**config.mk**
```make
export PLATFORM = asap7
export DESIGN_NAME = cache_bus_arbiter
export DESIGN_NICKNAME = d
export VERILOG_FILES = /design/src/rtl/core_config.sv /design/src/rtl/cache_bus_arbiter.sv
export SDC_FILE = /design/constraint.sdc
export NUM_CORES = 1
export LEC_CHECK = 0
export ABC_AREA = 1
export BUFFER_PORTS_ARGS = -buffer_cell BUFx2_ASAP7_75t_R
export CELL_PAD_IN_SITES_DETAIL_PLACEMENT = 0
export CELL_PAD_IN_SITES_GLOBAL_PLACEMENT = 1
export CORE_ASPECT_RATIO = 1.75
export CORE_MARGIN = 1.5
export CORE_UTILIZATION = 28
export CORNER = TC
export CTS_BUF_LIST = BUFx8_ASAP7_75t_R BUFx16f_ASAP7_75t_R
export DETAILED_ROUTE_END_ITERATION = 7
export GPL_TIMING_DRIVEN = 0
export PLACE_DENSITY = 0.86
export REMOVE_ABC_BUFFERS = 1
export SLEW_MARGIN = 20
export SYNTH_ARGS = -nofsm -noshare
export SYNTH_HDL_FRONTEND = slang
export SYNTH_SLANG_ARGS = --single-unit
```
**constraint.sdc**
```tcl
# times in ps, capacitances in fF
create_clock -name clk -period 560 [get_ports clk]
set_input_delay 112 -clock clk [delete_from_list [all_inputs] [get_ports clk]]
set_output_delay 112 -clock clk [all_outputs]
set_load 1 [all_outputs]
```
**src/rtl/core_config.sv**
```systemverilog
// Shared type and encoding definitions for the cache-side bus arbiter.
package core_config;

  typedef enum logic [1:0] {
    R_IDLE = 2'd0,
    R_IC   = 2'd1,
    R_DC   = 2'd2
  } rd_arb_state_t;

  typedef enum logic {
    W_IDLE = 1'b0,
    W_BUSY = 1'b1
  } wr_arb_state_t;

  localparam int unsigned TYPE_W = 3;

  localparam logic [TYPE_W-1:0] TYPE_BYTE = 3'd0;
  localparam logic [TYPE_W-1:0] TYPE_HALF = 3'd1;
  localparam logic [TYPE_W-1:0] TYPE_WORD = 3'd2;
  localparam logic [TYPE_W-1:0] TYPE_LINE = 3'd4;

endpackage

```
**src/rtl/cache_bus_arbiter.sv**
```systemverilog
// Shares the cache-side memory bus between icache and dcache: one outstanding
// read, one outstanding write, with read-after-write line hazard blocking.
module cache_bus_arbiter
  import core_config::*;
#(
  parameter int unsigned ADDR_W       = 32,
  parameter int unsigned LINE_W       = 128,
  parameter int unsigned OFFS_W       = 4,
  parameter int unsigned STARVE_LIMIT = 4
) (
  input  logic              clk,
  input  logic              rst,
  input  logic              ic_rd_req,
  input  logic [2:0]        ic_rd_type,
  input  logic [ADDR_W-1:0] ic_rd_addr,
  output logic              ic_rd_rdy,
  output logic              ic_ret_valid,
  output logic              ic_ret_last,
  output logic [31:0]       ic_ret_data,
  input  logic              dc_rd_req,
  input  logic [2:0]        dc_rd_type,
  input  logic [ADDR_W-1:0] dc_rd_addr,
  output logic              dc_rd_rdy,
  output logic              dc_ret_valid,
  output logic              dc_ret_last,
  output logic [31:0]       dc_ret_data,
  input  logic              dc_wr_req,
  input  logic [2:0]        dc_wr_type,
  input  logic [ADDR_W-1:0] dc_wr_addr,
  input  logic [3:0]        dc_wr_wstrb,
  input  logic [LINE_W-1:0] dc_wr_data,
  output logic              dc_wr_rdy,
  output logic              bus_rd_req,
  output logic [2:0]        bus_rd_type,
  output logic [ADDR_W-1:0] bus_rd_addr,
  input  logic              bus_rd_rdy,
  input  logic              bus_ret_valid,
  input  logic              bus_ret_last,
  input  logic [31:0]       bus_ret_data,
  output logic              bus_wr_req,
  output logic [2:0]        bus_wr_type,
  output logic [ADDR_W-1:0] bus_wr_addr,
  output logic [3:0]        bus_wr_wstrb,
  output logic [LINE_W-1:0] bus_wr_data,
  input  logic              bus_wr_rdy,
  input  logic              bus_wr_done
);

  localparam int unsigned LA_W  = ADDR_W - OFFS_W;
  localparam int unsigned CNT_W = 3;
  localparam logic [CNT_W-1:0] STARVE_MAX = CNT_W'(STARVE_LIMIT);

  rd_arb_state_t    rd_state, rd_state_nxt;
  wr_arb_state_t    wr_state, wr_state_nxt;
  logic [CNT_W-1:0] starve_cnt, starve_cnt_nxt;
  logic [LA_W-1:0]  wr_line, wr_line_nxt;
  logic             rd_lock, rd_lock_nxt;
  logic             lock_dc, lock_dc_nxt;

  logic [LA_W-1:0]  ic_line, dc_line, wr_req_line;
  logic             wr_hs, rd_hs;
  logic             ic_haz, dc_haz, ic_elig, dc_elig;
  logic             ic_win, dc_win;

  assign ic_line     = ic_rd_addr[ADDR_W-1:OFFS_W];
  assign dc_line     = dc_rd_addr[ADDR_W-1:OFFS_W];
  assign wr_req_line = dc_wr_addr[ADDR_W-1:OFFS_W];

  assign wr_hs = !rst && (wr_state == W_IDLE) && dc_wr_req && bus_wr_rdy;
  assign rd_hs = bus_rd_req && bus_rd_rdy;

  // A read must not overtake a write to the same line, in flight or accepted now.
  assign ic_haz = ((wr_state == W_BUSY) && (ic_line == wr_line)) ||
                  (wr_hs && (ic_line == wr_req_line));
  assign dc_haz = ((wr_state == W_BUSY) && (dc_line == wr_line)) ||
                  (wr_hs && (dc_line == wr_req_line));

  assign ic_elig = ic_rd_req && !ic_haz;
  assign dc_elig = dc_rd_req && !dc_haz;

  // Winner selection; an unaccepted bus request stays with its requester.
  always_comb begin
    ic_win = 1'b0;
    dc_win = 1'b0;
    if (rd_lock) begin
      ic_win = !lock_dc && ic_rd_req;
      dc_win = lock_dc && dc_rd_req;
    end else begin
      ic_win = ic_elig && (!dc_elig || (starve_cnt == STARVE_MAX));
      dc_win = dc_elig && !ic_win;
    end
  end

  // Combinational bus-side and cache-side outputs from registered state.
  always_comb begin
    bus_rd_req   = 1'b0;
    ic_rd_rdy    = 1'b0;
    dc_rd_rdy    = 1'b0;
    bus_rd_type  = dc_win ? dc_rd_type : ic_rd_type;
    bus_rd_addr  = dc_win ? dc_rd_addr : ic_rd_addr;
    ic_ret_valid = 1'b0;
    ic_ret_last  = 1'b0;
    dc_ret_valid = 1'b0;
    dc_ret_last  = 1'b0;
    ic_ret_data  = bus_ret_data;
    dc_ret_data  = bus_ret_data;
    bus_wr_req   = 1'b0;
    dc_wr_rdy    = 1'b0;
    bus_wr_type  = dc_wr_type;
    bus_wr_addr  = dc_wr_addr;
    bus_wr_wstrb = dc_wr_wstrb;
    bus_wr_data  = dc_wr_data;
    if (!rst) begin
      if (rd_state == R_IDLE) begin
        bus_rd_req = ic_win || dc_win;
        ic_rd_rdy  = ic_win && bus_rd_rdy;
        dc_rd_rdy  = dc_win && bus_rd_rdy;
      end
      if (rd_state == R_IC) begin
        ic_ret_valid = bus_ret_valid;
        ic_ret_last  = bus_ret_valid && bus_ret_last;
      end
      if (rd_state == R_DC) begin
        dc_ret_valid = bus_ret_valid;
        dc_ret_last  = bus_ret_valid && bus_ret_last;
      end
      if (wr_state == W_IDLE) begin
        bus_wr_req = dc_wr_req;
        dc_wr_rdy  = bus_wr_rdy;
      end
    end
  end

  // Next-state logic for both FSMs, starvation counter and grant lock.
  always_comb begin
    rd_state_nxt   = rd_state;
    wr_state_nxt   = wr_state;
    starve_cnt_nxt = starve_cnt;
    wr_line_nxt    = wr_line;
    rd_lock_nxt    = 1'b0;
    lock_dc_nxt    = lock_dc;
    unique case (rd_state)
      R_IDLE: begin
        rd_lock_nxt = bus_rd_req && !bus_rd_rdy;
        lock_dc_nxt = dc_win;
        if (rd_hs) begin
          rd_state_nxt = ic_win ? R_IC : R_DC;
          if (ic_win) begin
            starve_cnt_nxt = '0;
          end else if (ic_rd_req && (starve_cnt != STARVE_MAX)) begin
            starve_cnt_nxt = starve_cnt + CNT_W'(1);
          end
        end
      end
      R_IC, R_DC: begin
        if (bus_ret_valid && bus_ret_last) rd_state_nxt = R_IDLE;
      end
      default: rd_state_nxt = R_IDLE;
    endcase
    unique case (wr_state)
      W_IDLE: begin
        if (wr_hs) begin
          wr_state_nxt = W_BUSY;
          wr_line_nxt  = wr_req_line;
        end
      end
      W_BUSY: begin
        if (bus_wr_done) wr_state_nxt = W_IDLE;
      end
      default: wr_state_nxt = W_IDLE;
    endcase
  end

  always_ff @(posedge clk) begin
    if (rst) begin
      rd_state   <= R_IDLE;
      wr_state   <= W_IDLE;
      starve_cnt <= '0;
      wr_line    <= '0;
      rd_lock    <= 1'b0;
      lock_dc    <= 1'b0;
    end else begin
      rd_state   <= rd_state_nxt;
      wr_state   <= wr_state_nxt;
      starve_cnt <= starve_cnt_nxt;
      wr_line    <= wr_line_nxt;
      rd_lock    <= rd_lock_nxt;
      lock_dc    <= lock_dc_nxt;
    end
  end

endmodule

```
==> results of run 1 <==
[metal layers]
metal	share of wire	routed length (µm)	GRT usage	up-vias
M4	0.22	1376	0.1938	469
M1	-	-	-	2230
M3	0.24	1496	0.1773	575
M5	0.32	1998	0.3430	86
M6	0.018	112	0.02585	69
M2	0.13	812	0.1355	3165
M7	0.079	499	0.1180	-
[state kept, by name, indices dropped and copies added (netlist names)]
| register | cells |
|---|---|
| wr_state | 1 |
| starve_cnt | 3 |
| rd_lock | 1 |
| rd_state | 2 |
| wr_line | 28 |
| lock_dc | 1 |
[through the flow]
stage,cells,worst slack [ps],power [mW],util
after floorplan,559,-142.7,0.1739,-
after global placement,904,-364.8,0.2251,0.2798
after detailed placement,910,-225.4,0.2278,0.2829
after CTS,929,7.753,0.3223,0.2930
after global routing,932,0.5608,0.3311,0.2948
final,932,9.489,0.3232,0.2948
[cells in the mapped netlist]
cell,n
OAI22x1,13
BUFx3,2
AND2x2,30
OR2x2,1
AOI22x1,17
AND3x4,1
INVx3,1
XOR2x2,54
OA211x2,14
XNOR2x2,19
BUFx6f,2
NAND2x2,1
NAND3x1,3
NAND2x1,83
NOR2x1,101
INVx4,1
AND3x1,6
INVx2,1
DFFHQNx1,36
NOR3x1,7
AO21x1,49
BUFx2,256
OA21x2,10
INVx1,67
OAI21x1,17
AND4x1,3
AOI21x1,24
[power by group through the flow]
stage	clock (mW)	sequential, mW	combinational (mW)
3_5_place_dp	0	0.0900	0.138
6_report	0.0934	0.0873	0.142
4_1_cts	0.0934	0.0874	0.141
5_1_grt	0.0953	0.0876	0.148
2_1_floorplan	0	0.0893	0.0846
3_3_place_gp	0	0.0899	0.135
[cells in the final DEF (no fill, tap or decap)]
cell,instances
BUFx12f,1
OAI22x1,13
DFFHQNx1,36
XNOR2x2,19
NAND2x1,85
NOR3x2,1
NAND3x1,3
OR2x2,1
NOR3x1,6
XOR2x2,54
INVx6,1
OA21x2,10
NAND2x2,1
BUFx8,6
AOI22x1,17
INVx11,1
AO21x1,49
OAI21x1,17
BUFx2,179
OA211x2,14
AND2x2,30
INVx1,66
AND4x1,3
BUFx16f,2
NOR2x1,101
BUFx3,9
INVx2,2
BUFx6f,7
AOI21x1,24
INVx4,1
AND3x4,1
AND3x1,6
[what timing repair did]
item | 4_1_cts | 5_1_grt
setup endpoints to repair | 43 | 32
setup buffers | 8 | 2
pin swaps | 5 | 6
resized for setup | 10 | 4
gates cloned | 3 | 1
[cell type report]
cell class / count / area (µm²)
repair inverters: 1 / 0.08748
well taps: 166 / 4.841
multi-input cells: 455 / 49.70
flip-flops and latches: 36 / 10.50
fillers: 1392 / 204.0
repair buffers: 196 / 15.12
inverters: 70 / 3.310
clock buffers: 8 / 1.691
[logic make-up after synthesis]
group | Yosys count
buf+inv | 330
simple gates | 236
compound gates | 144
xor+xnor | 73
flops | 36
[tightest hold or removal path, delay by kind of cell, from the launching register on]
kind / cells / cell delay (ps)
flip-flops: 1 / 55
AO/OA/AOI/OAI: 2 / 17
buffers and inverters: 1 / 13
[how the worst max path moves through the flow]
stage,from,end,slack (ps),cells past startpoint
4_1_cts,rst,bus_rd_addr[12],8,15
6_report,rst,bus_rd_addr[22],9,15
2_1_floorplan,rst,bus_rd_req,-143,13
5_1_grt,rst,bus_rd_addr[12],0.6,15
3_5_place_dp,rst,bus_rd_addr[8],-225,17
3_3_place_gp,rst,bus_rd_req,-365,15
==> results.toml, run 1 <==
[die]
start_util = 0.2841
core_area_um2 = 289.2
dieArea_um2 = 409.3
rows = 83
ioPinCount = 554
chipHeight_um = 25.66
fp.dieW_um = 15.95

[route]
antenna_left = 0
viasPerCell = 7.075
wl_um = 6295
post_drt_wl_per_cell_um = 6.754
drtIter0Drc = 125
dr.pass1.iters = 4
drc_errors = 0
num_vias = 6594

[critical_path]
cp.arrival_ps = 439
worst_ep_required_time_ps = 448
timing.rr.start = "wr_line[25]"
r2r_end = "starve_cnt[0]"
reg2regPathDepth = 14
max_stage_delay_ps = 41
slowest_stage = "BUFx2"
crit_top_cell = "NOR2x1"
crit_type = "primary input to output port"
cp_top_family = "simple AND/OR/NAND/NOR gates"
endpoint_kind = "output port"
cp_max_fo = 18
crit_path_start_kind = "primary input"
ff2ff_setup_slack_ps = 188
cp_cell_sequence = "BUFx12f -> INVx11 -> AND3x4 -> NAND2x2 -> BUFx6f -> NOR3x2 -> NAND2x1 -> NOR2x1 -> NOR2x1 -> AOI21x1 -> AOI21x1 -> BUFx2 -> NOR2x1 -> AO21x1 -> BUFx2"
crit_buf_inv = 5

[grt]
grt_usage = 0.1774
grt_pass1_vias = 5956
gr-total-overflow = 0
grt_max_degree = 21
grt_first_pass_wirelength_um = 7350

[timing]
hold_viol_final = 0
min_period_ps = 550.5
slew_headroom = 0.4836
maxSlewViolCount = 0
finalHoldWorstSlack_ps = 72.80
setup_violations = 0
fmaxAchievable_ghz = 1.816
setup_tns_ps = 0
timing.final.crit_share = 0.9831
rsz0062_at_grt = "no"
finalClockSkew_ps = 3.614
tightest_slew_ps = 165.2

[yosys]
synth_top_area_share = 0.2271
synth_comb_area_leader = "buffers and inverters"
synth_top_cell_by_area = "BUFx2"
syn_avg_cell_area_um2 = 0.1003
synth_area_um2 = 82.17
synth_area_leaders = "BUFx2 23%, DFFHQNx1 13%, NOR2x1 11%"
synth_seq_area_share = 0.1278
syn_inst = 819
synth_compound_area_frac = 0.1959
synth-adder-area-share = 0
ys_warn_count = 1
synthXorXnorAreaFrac = 0.1425
synth_simple_gate_area_frac = 0.2628
synthDistinctLibCells = 27
synth_seq_cells = 36

[outcome]
status = "complete, no violations"

[power_and_ir_drop]
switching_share = 0.3441
pwr-share-clk = 0.289
p_switching_mw = 0.1112
vdd_drop_max_mv = 1.456
p_comb_frac = 0.441
internal-power_mw = 0.2120
p_leak_nw = 65.66
p_seq_frac = 0.270
p_per_area_nw_per_um2 = 3792

[clocking]
clk_pin_slew_ps = 17
cts_sinks = 36
cts_tree = "built"
clock_latency_ps = 50
ctsHoldBuffers = 0
clk_path_buf_depth = 2
cts_buffers = 5
htreeDepth = 2
clock-root-buffer = "BUFx8"

[finish]
drive_above_1_share = 0.4439
layout.nets = 1044
diodes = 0
fin_area_um2 = 85.25
area_growth_pct = 3.744

[placement]
dp_hpwl_um = 5773
place_congestion = 0.6665
dpl_cell_area_um2 = 81.81
io_buffer_count = 179

[worst_hold_path]
hold_end = "starve_cnt[2]"
hp-class = "flip-flop to flip-flop"
whs_path_depth = 3
hp-start = "starve_cnt[2]"

[run]
max_cap_viol_count = 0
No activity file was read; power rests on OpenSTA's default activity.
==> inputs of run 2 (changes only) <==
- CORE_UTILIZATION: 28 -> 25
- PLACE_DENSITY: 0.86 -> 0.81
- clock period: 560 -> 465 ps (I/O delays scaled with it)
==> results.toml, run 2 (same netlist as run 1, synthesis figures left out) <==
[route]
post_drt_wl_per_cell_um = 6.600
drc_errors = 0
wl_um = 6448
num_vias = 6645
m4_length_um = 1379
routed-wl-m3_um = 1503
viasPerCell = 6.801
dr.pass1.iters = 4
drt-m2-wl_um = 921
antenna_left = 0
drtIter0Drc = 38

[clocking]
htreeDepth = 2
cts_tree = "built"
clock_latency_ps = 50
cts_sinks = 36
clock-root-buffer = "BUFx8"
ctsHoldBuffers = 0
clk_path_buf_depth = 2
clk_pin_slew_ps = 15
cts_buffers = 5

[finish]
mostFrequentLayoutCell = "BUFx2"
post_layout_nonfiller_instances = 977
num-fill-cells = 1563
diodes = 0
multi_input_area_um2 = 51.41
largest_reg_flops = 28
seqCellArea_um2 = 10.59
layout_common_cells = "124 x BUFx2, 86 x NOR2x1, 83 x NAND2x1"
top_register = "wr_line"
top_regs = "wr_line: 28 flops, starve_cnt: 3 flops, rd_state: 2 flops"
layout.nets = 1079
area_growth_pct = 13.06
drive_above_1_share = 0.5044
postLayoutCoreUtil = 0.2862
fin_area_um2 = 92.90

[power_and_ir_drop]
p_per_area_nw_per_um2 = 4180
p_leak_nw = 77.93
vdd_drop_max_mv = 1.290
p_total_mw = 0.3884

[critical_path]
cp_max_fo = 6
crit_path_start_kind = "primary input"
endpoint_kind = "output port"
cp.arrival_ps = 404
crit_type = "primary input to output port"
reg2regPathDepth = 16
worst_ep_required_time_ps = 372

[timing]
setup_tns_ps = -911.2
finalClockSkew_ps = 2.342
setup_ws_ps = -31.68
setup_violations = 37
finalHoldWorstSlack_ps = 66.70
min_period_ps = 496.7
tightest_slew_ps = 178.6
maxSlewViolCount = 0
slew_headroom = 0.4418
fmaxAchievable_ghz = 2.013
hold_viol_final = 0
rsz0062_at_grt = "yes"
timing.final.crit_share = 1.068

[die]
ioPinCount = 554
fp.dieW_um = 16.70
start_util = 0.2531
chipHeight_um = 26.98
rows = 88
core_area_um2 = 324.6
dieArea_um2 = 450.7

[placement]
dpl_cell_area_um2 = 82.25
place_congestion = 0.6516
dp_hpwl_um = 5840
dp_cells = 921
io_buffer_count = 179
place_ws_ps = -285.1

[run]
max_cap_viol_count = 0

[grt]
grt_usage = 0.1656
gr-total-overflow = 0
grt_pass1_vias = 6042
grt_max_degree = 21
grt_first_pass_wirelength_um = 7607

[worst_hold_path]
hp-class = "primary input to flip-flop"
whs_path_depth = 3

[outcome]
failed_checks = "setup timing"
status = "finished with violations"
[run 2: final timing paths]
check	to	slack, ps	start
max	bus_rd_addr[8]	-32	dc_wr_addr[13]
min	rd_lock	67	bus_rd_rdy
max reg2reg	starve_cnt[2]	97	wr_line[6]
min reg2reg	starve_cnt[2]	73	starve_cnt[2]
[run 2: cell type report]
cell class,count,area share
Sequential cell,36,0.1139
Timing Repair Buffer,231,0.2279
Clock inverter,2,0.0009416
Multi-Input combinational cell,455,0.5534
Clock buffer,6,0.01130
Timing Repair inverter,1,0.0009416
Tap cell,176,0.05524
Inverter,70,0.03641
[run 2: what timing repair did]
action	CTS	global route
pin swaps	43	8
gates resized for setup	121	21
setup buffers	39	3
endpoints found under the setup margin	45	38
gates cloned	7	0
[run 2: power breakdown]
group | switching (mW) | internal [mW] | total (mW)
Sequential | 0.00613 | 0.0985 | 0.105
Combinational | 0.0974 | 0.105 | 0.202
Clock | 0.0367 | 0.0446 | 0.0813
[run 2: critical path, stage by stage]
cell and delay [ps]:
BUFx2 22, XOR2x2 40, NOR2x1 19, NAND3x2 20
NOR2x1 16, NAND2x1 18, NAND2x1 19, INVx2 12
OAI21x1 12, OAI21x1 21, BUFx6f 28, BUFx12f 21
NOR2x2 10, AO21x1 25, BUFx3 19
[run 2: layer usage]
layer / vias to the layer above / global-route usage / part of all wire
M3: 532 / 0.1660 / 0.23
M5: 84 / 0.3117 / 0.32
M7: - / 0.09029 / 0.064
M2: 3274 / 0.1373 / 0.14
M4: 399 / 0.1831 / 0.21
M1: 2299 / - / -
M6: 57 / 0.04160 / 0.030
